`config.mk`:
```
export PLATFORM = ihp-sg13g2
export DESIGN_NAME = nios_handshake_nios2_qsys_0_oci_dct_packer
export DESIGN_NICKNAME = d
export VERILOG_FILES = /design/src/rtl/nios_handshake_oci_pkg.sv /design/src/rtl/nios_handshake_nios2_qsys_0_oci_dct_outreg.sv /design/src/rtl/nios_handshake_nios2_qsys_0_oci_dct_packer.sv
export SDC_FILE = /design/constraint.sdc
export NUM_CORES = 1
export LEC_CHECK = 0
export BUFFER_PORTS_ARGS = -buffer_cell sg13g2_buf_2
export CELL_PAD_IN_SITES_DETAIL_PLACEMENT = 1
export CELL_PAD_IN_SITES_GLOBAL_PLACEMENT = 2
export CORE_MARGIN = 20
export CORE_UTILIZATION = 43
export DETAILED_ROUTE_END_ITERATION = 7
export PLACE_DENSITY_LB_ADDON = 0.12
export RECOVER_POWER = 100
export SETUP_SLACK_MARGIN = 0.2
export SYNTH_ARGS = -nofsm -noshare
export SYNTH_HDL_FRONTEND = slang
export SYNTH_SLANG_ARGS = --single-unit
```
`constraint.sdc`:
```
create_clock -name clk -period 2.3 [get_ports clk]
set_clock_uncertainty 0.05 [all_clocks]
set_input_delay 0.46 -clock clk [delete_from_list [all_inputs] [get_ports clk]]
set_output_delay 0.46 -clock clk [all_outputs]
set_load 0.05 [all_outputs]
```
`src/rtl/nios_handshake_oci_pkg.sv`:
```
// Shared constants and FSM state type for the OCI trace (DCT) packer.
package nios_handshake_oci_pkg;

    localparam int ATOM_W    = 2;
    localparam int ATOMS     = 15;
    localparam int CNT_W     = 4;
    localparam int DCT_BUF_W = ATOM_W * ATOMS;

    typedef enum logic [1:0] {
        RUN   = 2'd0,
        DRAIN = 2'd1,
        ENDED = 2'd2
    } dct_state_t;

endpackage

```
`src/rtl/nios_handshake_nios2_qsys_0_oci_dct_outreg.sv`:
```
// Single-entry output holding register for DCT frames: valid/ready handshake
// plus a wrapping count of frames accepted by the sink.
module nios_handshake_nios2_qsys_0_oci_dct_outreg
    import nios_handshake_oci_pkg::*;
#(
    parameter int FCNT_W = 16
) (
    input  logic                 clk,
    input  logic                 reset_n,
    input  logic                 load,
    input  logic [DCT_BUF_W-1:0] load_buf,
    input  logic [CNT_W-1:0]     load_cnt,
    input  logic                 dct_ready,
    output logic                 out_free,
    output logic                 dct_valid,
    output logic [DCT_BUF_W-1:0] dct_buffer,
    output logic [CNT_W-1:0]     dct_count,
    output logic [FCNT_W-1:0]    frame_cnt
);

    logic                 valid_q, valid_d;
    logic [DCT_BUF_W-1:0] buf_q, buf_d;
    logic [CNT_W-1:0]     cnt_q, cnt_d;
    logic [FCNT_W-1:0]    frame_cnt_q, frame_cnt_d;
    logic                 handshake;

    always_comb begin
        out_free  = !valid_q | dct_ready;
        handshake = valid_q & dct_ready;
        valid_d   = valid_q;
        buf_d     = buf_q;
        cnt_d     = cnt_q;
        // A load in the same cycle as a handshake replaces the frame back-to-back
        if (load) begin
            valid_d = 1'b1;
            buf_d   = load_buf;
            cnt_d   = load_cnt;
        end else if (handshake) begin
            valid_d = 1'b0;
        end
        frame_cnt_d = frame_cnt_q + FCNT_W'(handshake);
    end

    always_ff @(posedge clk or negedge reset_n) begin
        if (!reset_n) begin
            valid_q     <= 1'b0;
            buf_q       <= '0;
            cnt_q       <= '0;
            frame_cnt_q <= '0;
        end else begin
            valid_q     <= valid_d;
            buf_q       <= buf_d;
            cnt_q       <= cnt_d;
            frame_cnt_q <= frame_cnt_d;
        end
    end

    assign dct_valid  = valid_q;
    assign dct_buffer = buf_q;
    assign dct_count  = cnt_q;
    assign frame_cnt  = frame_cnt_q;

endmodule

```
`src/rtl/nios_handshake_nios2_qsys_0_oci_dct_packer.sv`:
```
// Packs 2-bit trace atoms into 30-bit DCT frames and sequences end-of-test drain.
//   state | meaning
//   RUN   | accepting atoms, frames emitted when full or flushed
//   DRAIN | no new atoms; last partial frame pushed out, waiting for sink
//   ENDED | drain complete; terminal until reset
module nios_handshake_nios2_qsys_0_oci_dct_packer
    import nios_handshake_oci_pkg::*;
#(
    parameter int FCNT_W = 16
) (
    input  logic                 clk,
    input  logic                 reset_n,
    input  logic                 atom_valid,
    output logic                 atom_ready,
    input  logic [ATOM_W-1:0]    atom_data,
    input  logic                 flush,
    input  logic                 end_req,
    output logic                 dct_valid,
    input  logic                 dct_ready,
    output logic [DCT_BUF_W-1:0] dct_buffer,
    output logic [CNT_W-1:0]     dct_count,
    output logic                 test_ending,
    output logic                 test_has_ended,
    output logic [FCNT_W-1:0]    frame_cnt
);

    localparam logic [CNT_W-1:0] ATOMS_C = CNT_W'(ATOMS);

    dct_state_t           state_q, state_d;
    logic [DCT_BUF_W-1:0] acc_buf_q, acc_buf_d;
    logic [CNT_W-1:0]     acc_cnt_q, acc_cnt_d;
    logic                 flush_pend_q, flush_pend_d;

    logic                 accept;
    logic                 frame_ready;
    logic                 transfer;
    logic                 out_free;
    logic [CNT_W-1:0]     post_cnt;

    always_comb begin
        frame_ready = (acc_cnt_q == ATOMS_C) | flush_pend_q
                    | ((state_q == DRAIN) && (acc_cnt_q != '0));
        atom_ready  = (state_q == RUN) & !frame_ready;
        accept      = atom_valid & atom_ready;
        transfer    = frame_ready & out_free;
        post_cnt    = acc_cnt_q + CNT_W'(accept);
    end

    always_comb begin
        acc_buf_d    = acc_buf_q;
        acc_cnt_d    = acc_cnt_q;
        flush_pend_d = flush_pend_q;
        // transfer and accept are mutually exclusive: accept needs !frame_ready
        if (transfer) begin
            acc_buf_d    = '0;
            acc_cnt_d    = '0;
            flush_pend_d = 1'b0;
        end else begin
            if (accept) begin
                acc_buf_d[int'(acc_cnt_q) * ATOM_W +: ATOM_W] = atom_data;
                acc_cnt_d = post_cnt;
            end
            if (flush && (state_q != ENDED) && (post_cnt != '0)) begin
                flush_pend_d = 1'b1;
            end
        end
    end

    always_comb begin
        state_d = state_q;
        case (state_q)
            RUN: begin
                if (end_req) begin
                    state_d = DRAIN;
                end
            end
            DRAIN: begin
                // Empty accumulator implies no pending transfer; only the sink matters
                if ((acc_cnt_q == '0) && !flush_pend_q && out_free) begin
                    state_d = ENDED;
                end
            end
            ENDED:   state_d = ENDED;
            default: state_d = RUN;
        endcase
    end

    always_ff @(posedge clk or negedge reset_n) begin
        if (!reset_n) begin
            state_q      <= RUN;
            acc_buf_q    <= '0;
            acc_cnt_q    <= '0;
            flush_pend_q <= 1'b0;
        end else begin
            state_q      <= state_d;
            acc_buf_q    <= acc_buf_d;
            acc_cnt_q    <= acc_cnt_d;
            flush_pend_q <= flush_pend_d;
        end
    end

    assign test_ending    = (state_q == DRAIN);
    assign test_has_ended = (state_q == ENDED);

    nios_handshake_nios2_qsys_0_oci_dct_outreg #(
        .FCNT_W (FCNT_W)
    ) u_outreg (
        .clk        (clk),
        .reset_n    (reset_n),
        .load       (transfer),
        .load_buf   (acc_buf_q),
        .load_cnt   (acc_cnt_q),
        .dct_ready  (dct_ready),
        .out_free   (out_free),
        .dct_valid  (dct_valid),
        .dct_buffer (dct_buffer),
        .dct_count  (dct_count),
        .frame_cnt  (frame_cnt)
    );

endmodule

```
==> results of run 1 <==
[layout make-up]
cell class,count,area (sq um)
fillers,1029,7970
flip-flops and latches,88,4310
multi-input cells,228,2550
repair buffers,103,758
clock buffers,17,392
clock inverters,8,43.5
inverters,4,21.8
[worst paths after layout]
kind,from,endpoint,slack (ns),depth (start not counted)
setup / recovery,acc_cnt_q[0],acc_buf_q[18],0.45,7
hold / removal,u_outreg.frame_cnt[15],u_outreg.frame_cnt[15],0.23,1
setup reg to reg,acc_cnt_q[0],acc_buf_q[18],0.45,7
hold reg to reg,u_outreg.frame_cnt[15],u_outreg.frame_cnt[15],0.23,1
max in group asynchronous,reset_n,u_outreg.dct_buffer[16],1.16,4
min in group asynchronous,reset_n,u_outreg.dct_buffer[10],0.38,1
[metal layers]
layer / vias up / track usage
Metal1: 1466 / -
Metal2: 1331 / 0.164
Metal3: 14 / 0.109
Metal4: 0 / 0
Metal5: - / 0
[power by group]
part,total (uW),internal [uW],switching (uW)
logic,67.1,16.6,50.5
registers,2080,2070,6.09
clock network,932,535,396
total,3080,2620,453
[sequential cells by signal, indices dropped and copies added (netlist names)]
register and count:
u_outreg.dct_count 4, u_outreg.frame_cnt 16, acc_buf_q 30, u_outreg.dct_buffer 30, acc_cnt_q 4, flush_pend_q 1, u_outreg.dct_valid 1, state_q 2
[stage by stage]
| stage | area (sq um) | worst slack, ns | util | hold WS, ns |
|---|---|---|---|---|
| after floorplan | 7190 | 0.857 | - | 0.222 |
| final | 8080 | 0.451 | 0.503 | 0.227 |
| after global routing | 8080 | 0.261 | 0.503 | 0.234 |
| after CTS | 8200 | 0.536 | 0.511 | 0.234 |
| after global placement | 7770 | 0.547 | 0.484 | 0.221 |
| after detailed placement | 7770 | 0.524 | 0.484 | 0.223 |
[cell families (layout without fill, tap and decap cells)]
logic type	Yosys count	count (layout)	share of synthesized area
buffers and inverters	22	132	0.0444
multiplexers	43	43	0.109
flip-flops	88	88	0.600
XOR/XNOR	16	16	0.0323
AO/OA/AOI/OAI	29	29	0.0379
AND/OR/NAND/NOR	140	140	0.177
[critical path, cell delays in order, from the launching register on]
cell      delay (ns)
dfrbpq_1        0.23
or4_1           0.29
a221oi_1        0.23
or2_1           0.25
buf_1           0.24
buf_1           0.23
buf_1           0.13
and2_1          0.08
[Yosys cell counts, types with 3 or more instances]
| library cell | count |
|---|---|
| nor3_1 | 6 |
| dfrbpq_1 | 88 |
| nand4_1 | 21 |
| or2_1 | 4 |
| a21oi_1 | 7 |
| mux2_1 | 43 |
| o21ai_1 | 20 |
| buf_16 | 3 |
| nand2b_1 | 10 |
| buf_1 | 10 |
| inv_1 | 4 |
| and3_1 | 4 |
| and2_1 | 14 |
| buf_8 | 3 |
| nand3_1 | 6 |
| nor2b_1 | 8 |
| nand2_1 | 43 |
| xor2_1 | 3 |
| xnor2_1 | 13 |
| nor2_1 | 8 |
| nor4_1 | 11 |
==> metrics.cfg, run 1 <==
[routing]
maxUsedRoutingLayer=Metal4
avgViaCountPerCell=6.27
drtAntennaViolNets=0
metal3_length_um=6270
drc=0
wl_um=13600
vias=2811
drt_iter0_drc=59
wire_per_inst_um=30.4
wl_metal4_um=75
dr.pass1.iters=4
wl_metal2_um=7260

[power]
leakage_uw=0.502
power_uw=3080
powerDensity_mw_per_mm2=381
vdd_ir_drop_max_mv=3.32

[synthesis]
ys.flop_type=dfrbpq_1
netlist.area_leader.share=0.600
netlist_area_sq_mm=0.00719
synthTopCellsByArea=dfrbpq_1, mux2_1, nand2_1, nand4_1, xnor2_1
synthCells=338
yosysUniqueCellTypes=29
yosys_warnings=1
yosysSeqAreaShare=0.600
synth_seq_cells=88
synth_fp_nets=346
syn_avg_cell_area_sq_um=21.3
yosys.area.top_type=dfrbpq_1

[timing]
finalMaxSlewViolations=0
tightest_slew_ns=0.414
drv_fanout=1
fin_setup_tns_ns=0
period_minus_slack_ns=1.85
max_freq_mhz=541
hold_viol=0
rsz0062_at_grt=false
setup_violations=0
period_share=0.804
slew_headroom=0.835

[clocking]
cts.clk_slew.worst_paths_ns=0.04
htreeDepth=4
cts_root_buffer=buf_4
cts_resized=0
tritoncts=done
cts_buffer_depth=2
cts-hold-fix-buffers=0
clock_sinks=88
cts_buffers=17
clock_latency_ns=0.34
cts_setup_buffers=0

[cells_and_area]
area_growth_pct=12.4
layout_commonest_cell=buf_1
drive_gt1_frac=0.0513
stdcell_count=448
final_cell_mix=buf_1, dfrbpq_1, nand2_1, mux2_1, nand4_1
diodes=0
final_nets=450

[global_routing]
antenna_found_initial=0
grt_max_degree=17
gr-usage-all-layers=0.0666
grt_overflow=0
grt_pass1_wl_um=21300
grt_pass1_vias=3090

[placement]
port_buffers=61
finalWeightedCongestion=0.489
placed_cells=423
dp_hpwl_um=10400

[worst_setup_path]
required_ns=2.47
arrival_ns=2.02
cp-start-kind=flop
cp_max_fo=8
cp-end-kind=flop
path_class=reg2reg

[floorplan]
tap_cells=0
die_h_um=169
num_rows=33
die_area_sq_mm=0.0287
io_pins=62
initial_core_util=0.448
core_sq_mm=0.0160
fp.dieW_um=169

[outcome]
status=finished, violations left
violations=max-fanout violations

[hold_path]
hp-class=reg2reg

[job]
cap_violations=0

Note: power is estimated with default switching activity, not from simulation.
==> run 2, diff against run 1 <==
--- a/config.mk
+++ b/config.mk
@@ -9,7 +9,7 @@
 export CELL_PAD_IN_SITES_DETAIL_PLACEMENT = 1
 export CELL_PAD_IN_SITES_GLOBAL_PLACEMENT = 2
 export CORE_MARGIN = 20
-export CORE_UTILIZATION = 43
+export CORE_UTILIZATION = 36
 export DETAILED_ROUTE_END_ITERATION = 7
 export PLACE_DENSITY_LB_ADDON = 0.12
 export RECOVER_POWER = 100
==> constraint.sdc (replaced) <==
create_clock -name clk -period 1.6 [get_ports clk]
set_clock_uncertainty 0.05 [all_clocks]
set_input_delay 0.32 -clock clk [delete_from_list [all_inputs] [get_ports clk]]
set_output_delay 0.32 -clock clk [all_outputs]
set_load 0.05 [all_outputs]
==> run 2 against run 1 <==
  * Register-to-register slack got worse by 0.27 ns
  * First-iteration DRC count increased by 83%
  * Worst hold slack got worse by 0.073 ns
  * Wire length increased by 5.4%
  * Global-route usage decreased by 0.63 points
  * Combinational power increased by 46%
  * Sequential cell count unchanged
  * The run still ends with max-fanout violations unresolved
  * Sequential share of layout area decreased by 4.0 points
==> metrics.cfg, run 2 (synthesis gave the netlist of run 1 again) <==
[cells_and_area]
area_growth_pct=21.7
drive_gt1_frac=0.0878
layout_commonest_cell=buf_1
diodes=0
fillers=1237
final_cell_mix=buf_1, dfrbpq_1, mux2_1
final_nets=469
seqCellArea_sq_mm=0.00431
multi_input_area_sq_mm=0.00257

[timing]
hold_ws_ns=0.154
hold_viol=0
fin_setup_tns_ns=0
period_minus_slack_ns=1.42
rsz0062_at_grt=true
setup_violations=0
drv_fanout=1
finalMaxSlewViolations=0
period_share=0.884
tightest_slew_ns=0.348
max_freq_mhz=707
slew_headroom=0.861

[worst_setup_path]
cp_max_fo=8
path_cells=or4_1 -> a221oi_1 -> or2_2 -> buf_1 -> mux2_1
cp-end-kind=flop
cpMaxStageDelayCell=buf_1
crit_buf_inv=1
required_ns=1.73
arrival_ns=1.54
cp_top_family=simple AND/OR/NAND/NOR gates
cpPeakStageDelay_ns=0.24
cp-start-kind=flop
path_class=reg2reg

[floorplan]
num_rows=36
io_pins=62
fp.dieW_um=181
die_h_um=181
tap_cells=0
die_area_sq_mm=0.0329
core_sq_mm=0.0191
initial_core_util=0.375

[global_routing]
grt.busiest_layer=Metal2
metal4_usage=0
antenna_found_initial=0
grt_pass1_vias=3193
grt_pass1_wl_um=22200
grt_max_degree=17
metal3_usage=0.0996
grt_overflow=0
grtUsagemetal2=0.147
gr-usage-all-layers=0.0603

[outcome]
status=finished, violations left
violations=max-fanout violations

[clocking]
tritoncts=done
cts_root_buffer=buf_8
cts_buffers=17
cts_buffer_depth=2
clock_sinks=88
htreeDepth=4
clock_latency_ns=0.30
cts.clk_slew.worst_paths_ns=0.03

[routing]
avgViaCountPerCell=6.24
drc=0
wire_per_inst_um=30.7
drtAntennaViolNets=0
wl_um=14300
dr.pass1.iters=4
vias=2913
drt_iter0_drc=108

[placement]
dp_hpwl_um=10900
port_buffers=61
finalWeightedCongestion=0.522

[power]
p_sw_frac=0.148
clockPowerShare=0.417
comb_power_share=0.018
p_int_uw=4520
p_sw_uw=782
power.share.sequential=0.565
vdd_ir_drop_max_mv=4.47
leakage_uw=0.668
powerDensity_mw_per_mm2=607

[hold_path]
hp-class=in2reg

[job]
cap_violations=0

==> run 2: timing repair <==
action,4_1_cts,5_1_grt
cloned,0,0
endpoints found under the setup margin,3,49
pin swaps,2,8
hold buffers,0,0
setup buffers,1,10
gates resized for setup,10,6
==> run 2: metal layers <==
layer / wire [um] / vias to the layer above
Metal5: 0 / -
Metal2: 7610 / 1375
Metal3: 6620 / 28
Metal1: - / 1510
Metal4: 107 / 0
==> run 2: layout make-up <==
cell class,count,share of cell area
Clock inverter,8,0.00498
Timing Repair Buffer,122,0.120
Sequential cell,88,0.493
Multi-Input combinational cell,228,0.294
Clock buffer,17,0.0857
Inverter,4,0.00249
==> run 2: path summary, 6_finish.rpt <==
| kind | from | endpoint | slack, ns | cells after the start |
|---|---|---|---|---|
| setup / recovery | acc_cnt_q[1] | u_outreg.dct_buffer[4] | 0.18 | 5 |
| hold / removal | end_req | state_q[0] | 0.15 | 3 |
| setup reg to reg | acc_cnt_q[1] | u_outreg.dct_buffer[4] | 0.18 | 5 |
| hold reg to reg | u_outreg.frame_cnt[15] | u_outreg.frame_cnt[15] | 0.23 | 1 |
| max in group asynchronous | reset_n | u_outreg.dct_buffer[14] | 0.70 | 3 |
| min in group asynchronous | reset_n | acc_buf_q[4] | 0.40 | 2 |
==> run 2: power by group through the flow <==
stage / Clock, uW / Combinational [uW] / Sequential, uW
finish: 2210 / 98.0 / 2990
global route: 2330 / 108 / 2990
CTS: 2250 / 103 / 2990
detailed placement: 0 / 102 / 3020
global placement: 0 / 101 / 3020
floorplan: 0 / 23.3 / 3030
==> run 2: worst min-delay path, cell delays in order <==
cell and delay [ns]:
buf_2 0.06, nor2_1 0.05, nor3_1 0.04
==> run 2: per-stage QoR <==
step           total power [uW]  instances   util  setup slack (ns)  instance area, sq um
2_1_floorplan              3060        338      -             0.209                  7190
3_3_place_gp               3120        431  0.412             0.142                  7890
3_5_place_dp               3120        431  0.412             0.144                  7890
4_1_cts                    5350        457  0.457             0.200                  8750
5_1_grt                    5430        467  0.457            0.0873                  8740
6_report                   5300        467  0.457             0.185                  8740
==> run 3, diff against run 2 <==
--- a/config.mk
+++ b/config.mk
@@ -5,11 +5,12 @@
 export SDC_FILE = /design/constraint.sdc
 export NUM_CORES = 1
 export LEC_CHECK = 0
+export ABC_AREA = 1
 export BUFFER_PORTS_ARGS = -buffer_cell sg13g2_buf_2
 export CELL_PAD_IN_SITES_DETAIL_PLACEMENT = 1
 export CELL_PAD_IN_SITES_GLOBAL_PLACEMENT = 2
 export CORE_MARGIN = 20
-export CORE_UTILIZATION = 36
+export CORE_UTILIZATION = 34
 export DETAILED_ROUTE_END_ITERATION = 7
 export PLACE_DENSITY_LB_ADDON = 0.12
 export RECOVER_POWER = 100
==> run 3 against run 2 <==
  * The flow still finishes with violations (max-fanout violations)
  * Critical endpoint is now acc_buf_q[17]
  * Largest power group unchanged
  * Cell area increased by 2.0%
  * Utilization increased by 0.77 points
  * Area after synthesis decreased by 5.5%
  * Highest routed layer is now Metal5
==> metrics.cfg, run 3 <==
[outcome]
status=finished, violations left
violations=max-fanout violations

[placement]
port_buffers=61
placed_cell_area_sq_mm=0.00783
dp_hpwl_um=10400
dp_slack_ns=-0.0867
finalWeightedCongestion=0.491

[worst_setup_path]
cp_max_fo=4
cpMaxStageDelayCell=dfrbpq_2
path_cells=nor3_2 -> inv_2 -> buf_1 -> buf_1 -> buf_1 -> buf_1 -> buf_1 -> buf_1 -> buf_1 -> buf_1 -> buf_1 -> buf_1 -> buf_1 -> buf_2 -> nor2_2 -> nor2_2 -> nand2_1 -> o21ai_1
cp-end-kind=flop
cpPeakStageDelay_ns=0.19
required_ns=1.72
rrSetupSlack_ns=0.02
cp-start-kind=flop
path_class=reg2reg
arrival_ns=1.70
reg2reg_to=acc_buf_q[17]
ff2ff_path_depth=18
r2r-start=acc_cnt_q[0]
crit_buf_inv=13
cp_top_family=buffers and inverters
crit_top_cell=buf_1

[synthesis]
synth.most_common_cell=dfrbpq_1
synthCells=367
yosys_warnings=1
ys.flop_type=dfrbpq_1
synth_fp_nets=375
synthTopCellsByArea=dfrbpq_1, o21ai_1, nand2_1, mux2_1, inv_1
yosys.area_share.simple=0.152
synth.area.mux_share=0.0534
synth_xor_area_frac=0.0235
yosys.area.top_type=dfrbpq_1
synth_commonest_cells=dfrbpq_1, nand2_1, o21ai_1
netlist_area_sq_mm=0.00679
syn_avg_cell_area_sq_um=18.5
yosysSeqAreaShare=0.635
yosysUniqueCellTypes=20
synth-compound-area-share=0.0871
netlist.area_leader.share=0.635
synth_seq_cells=88
synth_comb_area_leader=simple AND/OR/NAND/NOR gates

[hold_path]
holdPathEnd=flush_pend_q
hold_depth=3
hp-class=in2reg
min_from=flush

[cells_and_area]
post-route-util=0.464
fillers=1296
seqCellArea_sq_mm=0.00432
final_area_sq_mm=0.00892
final_cell_mix=buf_1, dfrbpq_1, inv_1
drive_gt1_frac=0.165
final_nets=529
area_growth_pct=31.4
diodes=0
layout_commonest_cell=buf_1
multi_input_area_sq_mm=0.00228

[global_routing]
grt_pass1_vias=3351
gr-usage-all-layers=0.0590
grtUsagemetal2=0.148
grt_pass1_wl_um=22100
grt_max_degree=17
metal4_usage=0
antenna_found_initial=0
grt.busiest_layer=Metal2
grt_overflow=0
metal3_usage=0.0943

[routing]
wl_metal2_um=7650
wl_metal4_um=114
dr.pass1.iters=4
wl_um=13700
drc=0
wire_per_inst_um=25.7
drt_iter0_drc=82
vias=2960
avgViaCountPerCell=5.54
metal3_length_um=5970
drtAntennaViolNets=0

[job]
cap_violations=0

[clocking]
cts_buffer_depth=2
clock_sinks=88
cts.clk_slew.worst_paths_ns=0.03
tritoncts=done
cts_buffers=17
cts_root_buffer=buf_8
htreeDepth=4
clock_latency_ns=0.29
cts-hold-fix-buffers=0

[timing]
fin_setup_tns_ns=0
slew_headroom=0.815
max_freq_mhz=634
finalMaxSlewViolations=0
drv_fanout=1
setup_violations=0
fin_ws_ns=0.0223
tightest_slew_ns=0.465
rsz0062_at_grt=true
hold_ws_ns=0.159
period_share=0.986
hold_viol=0
period_minus_slack_ns=1.58

[floorplan]
tap_cells=0
die_area_sq_mm=0.0329
initial_core_util=0.354
core_sq_mm=0.0192
die_h_um=181
fp.dieW_um=181
io_pins=62
num_rows=36

[power]
leakage_uw=0.649
powerDensity_mw_per_mm2=837
vdd_ir_drop_max_mv=9.46

-- run 3: cell count changes after synthesis, sizes merged, moves of 7 or more --
| cell | before | now |
|---|---|---|
| xnor2 | 13 | 6 |
| nand4 | 21 | 4 |
| mux2 | 43 | 20 |
| and2 | 14 | 0 |
| nand2 | 43 | 59 |
| nor3 | 6 | 15 |
| buf | 18 | 7 |
| o21ai | 20 | 50 |
| nand3 | 6 | 15 |
| nor4 | 11 | 1 |
| inv | 4 | 51 |
| nand2b | 10 | 0 |
| nor2 | 9 | 23 |
-- run 3: metrics by stage --
stage | cells | total power, uW
floorplan | 367 | 4430
global placement | 472 | 4980
detailed placement | 473 | 5000
CTS | 526 | 7480
global route | 534 | 7800
finish | 534 | 7460
-- run 3: report_power, final --
part / switching [uW] / internal [uW]
combinational: 1150 / 701
clock: 704 / 1560
sequential: 84.8 / 3260
-- run 3: tightest hold or removal path: stages --
cell and delay [ns]:
buf_2 0.06, nand3_1 0.04, a21oi_1 0.05
-- run 3: worst max-delay path by stage --
stage	from	end	slack, ns	cells past startpoint
floorplan	dct_ready	u_outreg.frame_cnt[15]	-0.12	9
global placement	dct_ready	u_outreg.frame_cnt[13]	-0.02	10
detailed placement	dct_ready	u_outreg.frame_cnt[13]	-0.09	10
CTS	u_outreg.frame_cnt[0]	u_outreg.frame_cnt[13]	0.12	9
global route	acc_cnt_q[0]	acc_buf_q[4]	-0.04	16
finish	acc_cnt_q[0]	acc_buf_q[17]	0.02	18
-- run 3: layer usage --
metal | share of wire | vias up
Metal2 | 0.56 | 1338
Metal5 | 0.000073 | -
Metal4 | 0.0083 | 2
Metal3 | 0.43 | 16
Metal1 | - | 1604
-- run 3: cell type report --
class                   instances  area share
flip-flops and latches         88       0.484
repair buffers                142       0.131
multi-input cells             221       0.256
inverters                      51      0.0340
clock inverters                 8     0.00488
clock buffers                  24      0.0897
-- run 3: repair_timing --
item,4_1_cts,5_1_grt
cloned,0,0
setup buffers,21,8
resized for setup,12,21
endpoints found under the setup margin,68,69
pin swaps,6,13
-- run 3: cell families (layout without fill, tap and decap cells) --
logic type / after synthesis / count (layout)
AOI/OAI and AO/OA: 64 / 64
xor gates and xnor gates: 11 / 11
buffers and inverters: 58 / 225
DFF: 88 / 88
muxes: 20 / 20
and+or+nand+nor: 126 / 126
